File: config.mk
export PLATFORM = ihp-sg13g2
export DESIGN_NAME = plc_seq_ton_ctrl_flat
export DESIGN_NICKNAME = d
export VERILOG_FILES = /design/src/rtl/plc_seq_ton_ctrl_if.sv /design/src/rtl/plc_seq_ton_ctrl.sv /design/src/flat_wrapper.sv
export SDC_FILE = /design/constraint.sdc
export NUM_CORES = 1
export LEC_CHECK = 0
export ABC_AREA = 1
export BUFFER_PORTS_ARGS = -buffer_cell sg13g2_buf_2
export CAP_MARGIN = 20
export CORE_AREA = 20 20 83 86
export CTS_BUF_LIST = sg13g2_buf_8
export DETAILED_ROUTE_END_ITERATION = 16
export DIE_AREA = 0 0 103 106
export GPL_TIMING_DRIVEN = 0
export MAX_ROUTING_LAYER = Metal4
export PLACE_DENSITY_LB_ADDON = 0.05
export SYNTH_ARGS = -nofsm -noshare
export SYNTH_HDL_FRONTEND = slang
export SYNTH_SLANG_ARGS = --single-unit
File: constraint.sdc
create_clock -name clk -period 0.95 [get_ports clk]
set_input_delay 0.0475 -clock clk [delete_from_list [all_inputs] [get_ports clk]]
set_output_delay 0.0475 -clock clk [all_outputs]
set_load 0.01 [all_outputs]
File: src/rtl/plc_seq_ton_ctrl_if.sv
// Panel-side signal bundle for plc_seq_ton_ctrl: operator inputs in, channel drives and status out.
interface plc_seq_ton_ctrl_if #(
  parameter int N_CH = 3
);
  logic            start;
  logic            stop;
  logic            estop;
  logic            auto_mode;
  logic            man_mode;
  logic [N_CH-1:0] jog;
  logic [N_CH-1:0] ch_out;
  logic            running;
  logic            fault;
  logic [2:0]      state;

  modport master (
    output start, stop, estop, auto_mode, man_mode, jog,
    input  ch_out, running, fault, state
  );

  modport slave (
    input  start, stop, estop, auto_mode, man_mode, jog,
    output ch_out, running, fault, state
  );
endinterface

File: src/rtl/plc_seq_ton_ctrl.sv
// Sequenced start/stop + TON controller for N_CH interlocked lathe outputs with E-stop fault latch.
// Optional macro REV_STOP_EN: stop ramps channels down in reverse order instead of dropping them all.
module plc_seq_ton_ctrl #(
  parameter int N_CH       = 3,
  parameter int TON_CYCLES = 16
) (
  input logic                  clk,
  input logic                  rst_n,
  plc_seq_ton_ctrl_if.slave    bus
);

  typedef enum logic [2:0] {
    IDLE    = 3'd0,
    RAMP_UP = 3'd1,
    RUN     = 3'd2,
    RAMP_DN = 3'd3,
    MANUAL  = 3'd4,
    FAULT   = 3'd5
  } state_t;

  localparam int            TW   = $clog2(TON_CYCLES + 1);
  localparam logic [TW-1:0] TMAX = TW'(TON_CYCLES - 1);

  state_t          state_r, state_s;
  logic [N_CH-1:0] ch_r, ch_s;
  logic [TW-1:0]   timer_r, timer_s;
  logic            start_prev_r;
  logic            running_r;
  logic            fault_r;

  logic            mode_auto_s;
  logic            mode_man_s;
  logic            start_edge_s;
  logic            timer_done_s;
  logic [N_CH-1:0] ch_up_s;
  logic [N_CH-1:0] jog_s;
  state_t          leave_s;

  assign mode_auto_s  = bus.auto_mode & ~bus.man_mode;
  assign mode_man_s   = bus.man_mode & ~bus.auto_mode;
  // start_prev_r resets to 0, so a start held through reset is accepted once.
  assign start_edge_s = bus.start & ~start_prev_r;
  assign timer_done_s = (timer_r >= TMAX);
  assign ch_up_s      = {ch_r[N_CH-2:0], 1'b1};
  // Feed/coolant demand is only honoured while the spindle jog is held.
  assign jog_s        = bus.jog & {N_CH{bus.jog[0]}};
  assign leave_s      = mode_man_s ? MANUAL : IDLE;

`ifdef REV_STOP_EN
  logic [N_CH-1:0] ch_dn_s;
  assign ch_dn_s = {1'b0, ch_r[N_CH-1:1]};
`endif

  // Next-state and next channel/timer values, estop first.
  always_comb begin
    state_s = state_r;
    ch_s    = ch_r;
    timer_s = '0;
    if (bus.estop) begin
      state_s = FAULT;
      ch_s    = '0;
    end else begin
      case (state_r)
        IDLE: begin
          ch_s = '0;
          if (bus.stop) begin
            state_s = IDLE;
          end else if (mode_man_s) begin
            state_s = MANUAL;
          end else if (mode_auto_s && start_edge_s) begin
            state_s = RAMP_UP;
            ch_s    = {{(N_CH-1){1'b0}}, 1'b1};
          end else begin
            state_s = IDLE;
          end
        end
        RAMP_UP, RUN: begin
          if (bus.stop) begin
`ifdef REV_STOP_EN
            ch_s    = ch_dn_s;
            state_s = (ch_dn_s == '0) ? IDLE : RAMP_DN;
`else
            ch_s    = '0;
            state_s = IDLE;
`endif
          end else if (!mode_auto_s) begin
            ch_s    = '0;
            state_s = leave_s;
          end else if (state_r == RUN) begin
            ch_s = ch_r;
          end else if (timer_done_s) begin
            ch_s    = ch_up_s;
            state_s = ch_up_s[N_CH-1] ? RUN : RAMP_UP;
          end else begin
            timer_s = timer_r + TW'(1);
          end
        end
`ifdef REV_STOP_EN
        RAMP_DN: begin
          if (!mode_auto_s) begin
            ch_s    = '0;
            state_s = leave_s;
          end else if (timer_done_s) begin
            ch_s    = ch_dn_s;
            state_s = (ch_dn_s == '0) ? IDLE : RAMP_DN;
          end else begin
            timer_s = timer_r + TW'(1);
          end
        end
`endif
        MANUAL: begin
          if (mode_man_s) begin
            ch_s = jog_s;
          end else begin
            ch_s    = '0;
            state_s = IDLE;
          end
        end
        FAULT: begin
          ch_s = '0;
          if (bus.stop) begin
            state_s = IDLE;
          end else begin
            state_s = FAULT;
          end
        end
        default: begin
          ch_s    = '0;
          state_s = IDLE;
        end
      endcase
    end
  end

  // State, channel, timer and status registers.
  always_ff @(posedge clk) begin
    if (!rst_n) begin
      state_r      <= IDLE;
      ch_r         <= '0;
      timer_r      <= '0;
      start_prev_r <= 1'b0;
      running_r    <= 1'b0;
      fault_r      <= 1'b0;
    end else begin
      state_r      <= state_s;
      ch_r         <= ch_s;
      timer_r      <= timer_s;
      start_prev_r <= bus.start;
      running_r    <= (state_s == RAMP_UP) || (state_s == RUN) || (state_s == RAMP_DN);
      fault_r      <= (state_s == FAULT);
    end
  end

  assign bus.ch_out  = ch_r;
  assign bus.state   = state_r;
  assign bus.running = running_r;
  assign bus.fault   = fault_r;

endmodule

File: src/flat_wrapper.sv
// flat-port wrapper written by rule: the top's interface ports become plain ports
module plc_seq_ton_ctrl_flat 
#(
  parameter int N_CH       = 3,
  parameter int TON_CYCLES = 16
)
  (clk, rst_n, bus_start, bus_stop, bus_estop, bus_auto_mode, bus_man_mode, bus_jog, bus_ch_out, bus_running, bus_fault, bus_state);
  plc_seq_ton_ctrl_if #(.N_CH(N_CH)) bus_i ();
  input logic clk;
  input logic rst_n;
  input wire logic [$bits(bus_i.start)-1:0] bus_start;
  input wire logic [$bits(bus_i.stop)-1:0] bus_stop;
  input wire logic [$bits(bus_i.estop)-1:0] bus_estop;
  input wire logic [$bits(bus_i.auto_mode)-1:0] bus_auto_mode;
  input wire logic [$bits(bus_i.man_mode)-1:0] bus_man_mode;
  input wire logic [$bits(bus_i.jog)-1:0] bus_jog;
  output wire logic [$bits(bus_i.ch_out)-1:0] bus_ch_out;
  output wire logic [$bits(bus_i.running)-1:0] bus_running;
  output wire logic [$bits(bus_i.fault)-1:0] bus_fault;
  output wire logic [$bits(bus_i.state)-1:0] bus_state;
  assign bus_i.start = bus_start;
  assign bus_i.stop = bus_stop;
  assign bus_i.estop = bus_estop;
  assign bus_i.auto_mode = bus_auto_mode;
  assign bus_i.man_mode = bus_man_mode;
  assign bus_i.jog = bus_jog;
  assign bus_ch_out = bus_i.ch_out;
  assign bus_running = bus_i.running;
  assign bus_fault = bus_i.fault;
  assign bus_state = bus_i.state;
  plc_seq_ton_ctrl #(.N_CH(N_CH), .TON_CYCLES(TON_CYCLES)) u_core (.clk(clk), .rst_n(rst_n), .bus(bus_i));
endmodule
; After elaboration in Yosys (flattened, before gate mapping)
; Cells that the tools add are included.
[word_totals]
regBits = 14
input_bits = 10
elab_cells = 57
[classes]
addsub = 1
n_lt_le_gt_ge = 1
n_eq_ne = 10
muxes = 21
bitwise = 10
n_reduce_logical = 8
[op_table]
columns = cell, count
row1 = $mux W3, 17
row2 = $pmux W3 S4, 1
row3 = $eq A3 B2 Y1 const B, 3
row4 = $eq A3 B3 Y1 const B, 3
row5 = $pmux W3 S3, 1
row6 = $ne A4 B4 Y1 const B, 2
row7 = $reduce_or A7 Y1, 1
row8 = $eq A3 B1 Y1 const B, 2
row9 = $not A1 Y1, 6
row10 = $add A5 B1 Y5 const B, 1
row11 = $ge A5 B4 Y1 const B, 1
row12 = $reduce_or A2 Y1, 2
row13 = $and A1 B1 Y1, 3
row14 = $and A3 B3 Y3, 1
row15 = $logic_not A3 Y1, 1
row16 = $logic_or A1 B1 Y1, 2
row17 = $mux W2, 1
row18 = $reduce_and A2 Y1, 1
row19 = $logic_and A1 B1 Y1, 1
row20 = $mux W1, 1

; Longest topological paths before layout
; Gate-level depths: netlist of run 1.
[depth]
word_depth = 11
mapped_depth = 10
ltp_nobuf = 10

; Least setup slack after synthesis of run 1
; OpenSTA, ideal clock, no wires.
[synth_timing]
kind = reg-to-reg
startpoint = register u_core.state_r[0] (netlist: u_core.bus.state[0])
endpoint = register u_core.ch_r[1] (netlist: u_core.bus.ch_out[1])
setup_time_ps = 129
arrival_ps = 836
required_ps = 821
setup_slack_ps = -15
stages_incl_launch_ff = 9
path_buffers = 0
synth_period_minus_slack_ps = 965
cell_sequence = dfrbpq_1 xor2_1 nand2_2 nor2_2 inv_2 a21oi_1 inv_2 and2_1 nor3_1
[synth_between]
elab_chain_len = 4
elab_cells_between_ends = 9
cone_classes = eq/ne (5) / mux (1) / reduce/logical (3)
[synth_rtl]
columns = element, line_no
row1 = start: declaration, plc_seq_ton_ctrl.sv:24  ; state_t state_r, state_s;
row2 = start signal: assignment, plc_seq_ton_ctrl.sv:145  ; state_r <= state_s;
row3 = $eq A3 B1 Y1 or $eq A3 B2 Y1 (tied branches), "plc_seq_ton_ctrl.sv:63, plc_seq_ton_ctrl.sv:89"
row4 = $reduce_or A2 Y1, plc_seq_ton_ctrl.sv:63  ; case (state_r)
row5 = $ne A4 B4 Y1 (no line), --
row6 = $reduce_and A2 Y1 (no line), --
row7 = end signal: assignment, plc_seq_ton_ctrl.sv:146  ; ch_r <= ch_s;
row8 = end: declaration, plc_seq_ton_ctrl.sv:25  ; logic [N_CH-1:0] ch_r, ch_s;
; Parallel ways exist; a longest one is shown, timed or not.
; A chain may end at the register's enable or synchronous reset.

; Final worst setup path of run 1
[layout_timing]
startpoint = register u_core.state_r[1] (netlist: u_core.bus.state[1])
endpoint = register u_core.timer_r[1]
[layout_between]
elab_chain_len = 4
elab_cells_between_ends = 5
cone_classes = eq/ne (2) / bitwise (1) / reduce/logical (2)
[layout_rtl]
columns = element, line_no
row1 = $eq A3 B1 Y1 or $eq A3 B2 Y1 (tied branches), "plc_seq_ton_ctrl.sv:63, plc_seq_ton_ctrl.sv:89"
row2 = $reduce_or A2 Y1, plc_seq_ton_ctrl.sv:63
row3 = $not A1 Y1 (no line), --
row4 = $reduce_or A7 Y1 (no line) *, --
row5 = end signal: assignment, plc_seq_ton_ctrl.sv:147  ; timer_r <= timer_s;
row6 = end: declaration, plc_seq_ton_ctrl.sv:26  ; logic [TW-1:0] timer_r, timer_s;
; Every way passes the cells marked *; elsewhere a longest branch is shown, timed or not.

==> metrics.md, run 1 <==
| Metric | Value |
|---|---|
| IO Port Bufs | `17` |
| 1st-iter DRT viols | `26` |
| Worst Setup End Kind | `flop` |
| Largest net degree at the start of global routing | `8` |
| # DRC | `0` |
| Ys Warns | `1` |
| Starting density of the core | `0.3519` |
| Remaining global-route overflow | `0` |
| Worst skew pair latency | `0.13 ns` |
| Final Hold Fails | `0` |
| TritonCTS Buffers | `3` |
| Status | `finished with violations` |
| Min-Delay Endpoint | `u_core.start_prev_r$_SDFF_PN0_` |
| Metal4 WL post-DR | `68 µm` |
| Routed Antenna Nets | `0` |
| Max-fanout violation count | `0` |
| Pwr dens | `712.6 nW/µm²` |
| Placer congestion estimate | `0.6092` |
| Flops & latches, synth | `14` |
| Router iterations before antenna repair | `4` |
| Failing checks | `negative setup slack` |
| Slew margin rel. | `0.9244` |
| HP Class | `input port to flop` |
| CTS tree | `done` |
| CTS Root Cell | `buf_8` |
| Max-slew violation count | `0` |
| Share of the yosys chip area belonging to registers | `0.5164` |
| Most area-consuming cells after synthesis | `dfrbpq_1 (52%), nor2_1 (8.2%), nand2_1 (7.1%)` |
| WL Metal3 | `1.102 mm` |
| Post-DR vias/cell | `4.927` |
| Final WS setup | `-0.02934 ns` |
| Layout cell share with drive strength beyond 1 | `0.2920` |
| Dominant synthesized flop cell | `dfrbpq_1` |
| Top Metal Used | `Metal4` |
| FF-to-FF Start | `u_core.bus.state[1]$_SDFF_PN0_` |
| Final setup fails | `4` |
| Reg2Reg Depth | `8` |
| Die Span Y | `106 µm` |
| Nets | `149` |
| Clk_skew | `0.0005170 ns` |
| Max clock buf depth | `2` |
| Synth cell types | `19` |
| N_taps | `0` |
| FMAX | `1021 MHz` |
| CTS Sinks | `14` |
| Total wire length | `2.442 mm` |
| Placed Cells incl. Taps | `125` |
| Routed Metal2 length | `1.271 mm` |
| Area growth, synth to finish | `33.61%` |
| Non-Filler Instances | `137` |
| Synth Cell Area | `1328 µm²` |
| Worst slew pin tran | `0.1895 ns` |
| Die ar. | `10920 µm²` |
| Core area | `3774 µm²` |
| RSZ-0062 raised after global routing | `true` |
| Critical Path RT | `0.95 ns` |
| Hold-critical path depth | `3` |
| GRT Total Usage | `0.04751` |
| Final Cycle Share | `1.031` |
| Ant diodes | `0` |
| Leakage power | `128.2 nW` |
| Crit path max fanout | `4` |
| Maxcap violations | `0` |
| Vias | `675` |
| R2R Setup Slk | `-0.03 ns` |
| Share of the synthesized area in the top cell type | `0.5164` |
| Fill cells | `257` |
| Dpl ws | `-0.1211 ns` |
| Type of origin of the critical path | `flop` |
| CP arrival | `0.98 ns` |
| Cell Rows | `16` |
| DIE WIDTH | `103 µm` |
| Initial antenna violation count | `0` |
| Worst vdd ir | `0.003848 V` |
| Boundary Pins | `18` |
| Hold_buf cts | `0` |
| Clock slew at reported path FFs | `0.03 ns` |
| Hold Crit Start | `bus_start` |
| Drt wl/cell | `17.82 µm` |
| Post-Syn Area per Cell | `13.98 µm²` |
| Fin crit period | `0.9793 ns` |
| Leading area contributor after synthesis | `dfrbpq_1` |
| Commonest cells in the synthesized netlist | `inv_1 (15), nor2_1 (15), dfrbpq_1 (14)` |
| Vias in the first global route | `730` |
| Critical path class | `flop to flop` |
| First-pass GRT wire length | `3.996 mm` |
| Critical R2R Capture | `u_core.timer_r[1]$_SDFF_PP0_` |
| Synth Instances | `95` |
| Power Total | `1.265 mW` |
| Max H-tree Level | `1` |
| Hpwl dp | `1.882 mm` |
[cell usage in the layout, fill, tap and decap left out, types with 3 or more instances in the layout]
master and count:
buf_2 18, inv_1 15, nor2_1 15, tiehi 14, dfrbpq_1 12, nand2_1 10, buf_1 7, nand3_1 6
nor3_1 5, nand2_2 5, nor3_2 4, nor2_2 3, o21ai_1 3, buf_8 3
[timing repair]
action | in CTS | in global routing
setup buffers | 6 | 3
pin swaps | 3 | 3
resized for setup | 7 | 3
endpoints found under the setup margin | 10 | 10
[worst max-delay path by stage]
stage / start / to / slack (ns) / cells past startpoint
2_1_floorplan: u_core.bus.state[0]$_SDFF_PN0_ / u_core.bus.ch_out[1]$_SDFFE_PP0P_ / 0.03 / 8
3_3_place_gp: u_core.timer_r[0]$_SDFF_PP0_ / u_core.bus.running$_SDFF_PN0_ / -0.11 / 10
3_5_place_dp: u_core.bus.state[0]$_SDFF_PN0_ / u_core.timer_r[1]$_SDFF_PP0_ / -0.12 / 7
4_1_cts: u_core.bus.state[1]$_SDFF_PN0_ / u_core.bus.running$_SDFF_PN0_ / -0.004 / 9
5_1_grt: u_core.bus.state[1]$_SDFF_PN0_ / u_core.timer_r[2]$_SDFF_PP0_ / -0.12 / 8
6_report: u_core.bus.state[1]$_SDFF_PN0_ / u_core.timer_r[1]$_SDFF_PP0_ / -0.03 / 8
[kinds of logic after synthesis]
logic type      count (synthesis)  synth area share
simple gates                   54            0.3388
buf+inv                        17           0.07241
flops                          14            0.5164
compound gates                  7           0.05049
other cells                     2           0.01093
xor+xnor                        1           0.01093
[routing by layer]
| layer | GRT usage | vias to the layer above |
|---|---|---|
| Metal5 | - | - |
| Metal4 | 0 | 0 |
| Metal3 | 0.05464 | 8 |
| Metal2 | 0.08506 | 289 |
| Metal1 | - | 378 |
[registers in the layout, indices dropped and copies added (netlist names)]
| name | count |
|---|---|
| u_core.bus.ch_out | 3 |
| u_core.bus.fault | 1 |
| u_core.bus.running | 1 |
| u_core.bus.state | 3 |
| u_core.start_prev_r | 1 |
| u_core.timer_r | 5 |
[power by group]
part,switching (mW),internal [mW],total (mW)
clock,0.132,0.233,0.365
combinational,0.0475,0.0332,0.0807
sequential,0.00629,0.812,0.819
[through the flow]
| step | cell area [µm²] | hold WS (ns) | util | TNS [ns] |
|---|---|---|---|---|
| detailed placement | 1580 | 0.2028 | 0.4188 | -0.6646 |
| floorplan | 1426 | 0.1269 | - | 0 |
| global route | 1774 | 0.06776 | 0.4702 | -0.7445 |
| global placement | 1580 | 0.2009 | 0.4188 | -0.5235 |
| finish | 1774 | 0.06759 | 0.4702 | -0.08558 |
| CTS | 1735 | 0.06420 | 0.4596 | -0.006984 |
[worst max-delay path: stages (launching register included)]
cell and delay, ns:
dfrbpq_2 0.21, xor2_1 0.13, nand2_2 0.07, nor2_2 0.08, inv_2 0.05, nor2_2 0.06, nand3_1 0.09, buf_4 0.11
nor3_2 0.06
[final cells by class]
type | instances | area [µm²] | share of cell area
flip-flops and latches | 14 | 689.5 | 0.3885
multi-input cells | 62 | 580.6 | 0.3272
repair buffers | 26 | 228.6 | 0.1288
tie cells | 15 | 108.9 | 0.06135
inverters | 17 | 96.16 | 0.05419
clock buffers | 3 | 70.76 | 0.03988
Power figures use the tool's default switching activity.
==> run 2, diff against run 1 <==
--- a/config.mk
+++ b/config.mk
@@ -9,7 +9,6 @@
 export BUFFER_PORTS_ARGS = -buffer_cell sg13g2_buf_2
 export CAP_MARGIN = 20
 export CORE_AREA = 20 20 83 86
-export CTS_BUF_LIST = sg13g2_buf_8
 export DETAILED_ROUTE_END_ITERATION = 16
 export DIE_AREA = 0 0 103 106
 export GPL_TIMING_DRIVEN = 0
==> run 2 against run 1 <==
The run still ends with negative setup slack unresolved; register-to-register slack about the same; sequential power decreased by 1%; global-route usage decreased by 0.12 points; final cell count increased by 1.5%; wire length decreased by 2.7%; first-iteration DRC count decreased by 15%; die area unchanged; clock-buffer cell count unchanged; critical path type unchanged; largest cell class unchanged.
==> metrics.md, run 2 (synthesis gave the netlist of run 1 again) <==
| Metric | Value |
|---|---|
| Status | `finished with violations` |
| Failing checks | `negative setup slack` |
| Routed Metal2 length | `1.276 mm (+0.39%)` |
| Clock slew at reported path FFs | `0.08 ns (+0.05 ns)` |
| Commonest cells after routing, fill and taps aside | `buf_2 (21), inv_1 (15), tiehi (14)` |
| Hold Crit Start | `bus_start` |
| Max clock buf depth | `2 (unchanged)` |
| Max-fanout violation count | `0 (unchanged)` |
| Critical Path RT | `1.01 ns (+0.06 ns)` |
| 1st-iter DRT viols | `22 (-15%)` |
| Worst Setup End Kind | `flop` |
| Placer congestion estimate | `0.6092 (unchanged)` |
| Final Util | `0.4654 (-0.004807)` |
| R2R Setup Slk | `-0.04 ns (about the same)` |
| Slew margin rel. | `0.9300 (+0.005625)` |
| FF-to-FF Start | `u_core.bus.state[1]$_SDFF_PN0_` |
| Ant diodes | `0 (unchanged)` |
| Remaining global-route overflow | `0 (unchanged)` |
| CTS tree | `done` |
| Total wire length | `2.377 mm (-2.7%)` |
| IO Port Bufs | `17 (unchanged)` |
| Initial antenna violation count | `0 (unchanged)` |
| Clk_skew | `0.003087 ns (+0.002570 ns)` |
| Crit path max fanout | `4 (unchanged)` |
| CP arrival | `1.05 ns (+0.07 ns)` |
| Type of origin of the critical path | `flop` |
| Critical R2R Capture | `u_core.timer_r[1]$_SDFF_PP0_` |
| Final setup fails | `8 (+4)` |
| CTS Sinks | `14 (unchanged)` |
| Final WS setup | `-0.03967 ns (-0.01033 ns)` |
| Metal4 WL post-DR | `36 µm (-47%)` |
| Worst skew pair latency | `0.17 ns (+0.04 ns)` |
| Cell Rows | `16 (unchanged)` |
| Largest Register | `u_core.timer_r` |
| HP Class | `input port to flop` |
| First-pass GRT wire length | `3.967 mm (-0.73%)` |
| Final Cycle Share | `1.042 (+0.01087)` |
| Commonest non-fill, non-tap cell in the layout | `buf_2` |
| Worst vdd ir | `0.004764 V (+24%)` |
| DIE WIDTH | `103 µm (unchanged)` |
| Setup_tns | `-0.1003 ns (-0.01472 ns)` |
| Post-DR vias/cell | `4.799 (-2.6%)` |
| Max H-tree Level | `1 (unchanged)` |
| N_taps | `0 (unchanged)` |
| Final Hold Fails | `0 (unchanged)` |
| Max-slew violation count | `0 (unchanged)` |
| Reg2Reg Depth | `8 (unchanged)` |
| Nets | `151 (+1.3%)` |
| Core area | `3774 µm² (unchanged)` |
| WL Metal3 | `1.064 mm (-3.4%)` |
| Router iterations before antenna repair | `4 (unchanged)` |
| Die Span Y | `106 µm (unchanged)` |
| Min-Delay Endpoint | `u_core.start_prev_r$_SDFF_PN0_` |
| Boundary Pins | `18 (unchanged)` |
| Maxcap violations | `0 (unchanged)` |
| RSZ-0062 raised after global routing | `true` |
| Worst slew pin tran | `0.1754 ns (-0.01410 ns)` |
| # DRC | `0 (unchanged)` |
| Die ar. | `10920 µm² (unchanged)` |
| Placed Cells incl. Taps | `125 (unchanged)` |
| FMAX | `1010 MHz (-1.0%)` |
| Pwr dens | `609.3 nW/µm² (-15%)` |
| Hpwl dp | `1.882 mm (unchanged)` |
| Leakage power | `130.0 nW (+1.4%)` |
| Routed Antenna Nets | `0 (unchanged)` |
| Largest net degree at the start of global routing | `8 (unchanged)` |
| Vias | `667 (-1.2%)` |
| Vias in the first global route | `732 (+0.27%)` |
| Max reg flops | `5 (unchanged)` |
| Fin crit period | `0.9897 ns (+0.01033 ns)` |
| CTS Root Cell | `buf_2` |
| TritonCTS Buffers | `3 (unchanged)` |
| Hold-critical path depth | `3 (unchanged)` |
| Drt wl/cell | `17.10 µm (-4.1%)` |
| Critical path class | `flop to flop` |
| Hold_buf cts | `0 (unchanged)` |
| Non-Filler Instances | `139 (+1.5%)` |
| Area growth, synth to finish | `32.24%` |
| Starting density of the core | `0.3519 (unchanged)` |
| Layout cell share with drive strength beyond 1 | `0.3165 (+0.02458)` |
| GRT Total Usage | `0.04629 (-0.001218)` |
run 2: cell types whose count changed in the layout (fill, tap and decap cells not counted):
cell,previous run,this run
dfrbpq_1,12,10
buf_8,3,0
buf_2,18,21
buf_1,7,9
nor4_1,1,0
dfrbpq_2,2,4
nand2_1,10,9
nor4_2,0,1
nand2_2,5,6
nor3_2,4,2
nor2_1,15,13
nor2_2,3,5
nor3_1,5,7
run 2: worst max-delay path by stage:
stage	from	end	slack, ns	cells after the start
4_1_cts	u_core.bus.state[1]$_SDFF_PN0_	u_core.bus.ch_out[1]$_SDFFE_PP0P_	-0.02	8
3_5_place_dp	u_core.bus.state[0]$_SDFF_PN0_	u_core.timer_r[1]$_SDFF_PP0_	-0.12	7
6_report	u_core.bus.state[1]$_SDFF_PN0_	u_core.timer_r[1]$_SDFF_PP0_	-0.04	8
2_1_floorplan	u_core.bus.state[0]$_SDFF_PN0_	u_core.bus.ch_out[1]$_SDFFE_PP0P_	0.03	8
3_3_place_gp	u_core.timer_r[0]$_SDFF_PP0_	u_core.bus.running$_SDFF_PN0_	-0.11	10
5_1_grt	u_core.bus.state[1]$_SDFF_PN0_	u_core.bus.ch_out[1]$_SDFFE_PP0P_	-0.11	8
run 2: power breakdown:
part	switching, mW	internal [mW]	total [mW]
Clock	0.116	0.0638	0.180
Sequential	0.00652	0.802	0.809
Combinational	0.0483	0.0334	0.0817
Total	0.171	0.899	1.07
run 2: layout make-up:
type                       instances  area, µm²
fill                             251       2018
sequential                        14      693.1
inverter                          17      96.16
tie                               15      108.9
multi-input combinational         62      587.9
timing repair buffer              28      243.1
clock buffer                       3      27.22
run 2: metrics by stage:
stage | power (mW) | cell area [µm²] | hold WS (ns) | worst slack [ns]
global placement | 0.8989 | 1580 | 0.2009 | -0.1141
finish | 1.070 | 1756 | 0.01369 | -0.03967
global route | 1.104 | 1756 | 0.003698 | -0.1094
detailed placement | 0.8991 | 1580 | 0.2028 | -0.1211
CTS | 1.070 | 1706 | 0.009442 | -0.01726
floorplan | 0.8680 | 1426 | 0.1269 | 0.03457
run 2: worst max-delay path: stages (launching register included):
cell and delay [ns]:
dfrbpq_2 0.23, xor2_1 0.13, nand2_2 0.07, nor2_2 0.07
inv_2 0.04, nor2_2 0.06, nand3_1 0.09, buf_4 0.11
nor3_2 0.06
run 2: metal layers:
layer / vias up / track usage / part of all wire
Metal3: 10 / 0.05365 / 0.45
Metal2: 276 / 0.08230 / 0.54
Metal4: 0 / 0 / 0.015
Metal1: 381 / - / -
Metal5: - / - / 0
run 2: repair_timing:
action	in CTS	in global routing
gates cloned	0	0
setup buffers	8	3
resized for setup	8	6
pin swaps	3	4
setup endpoints to repair	10	10
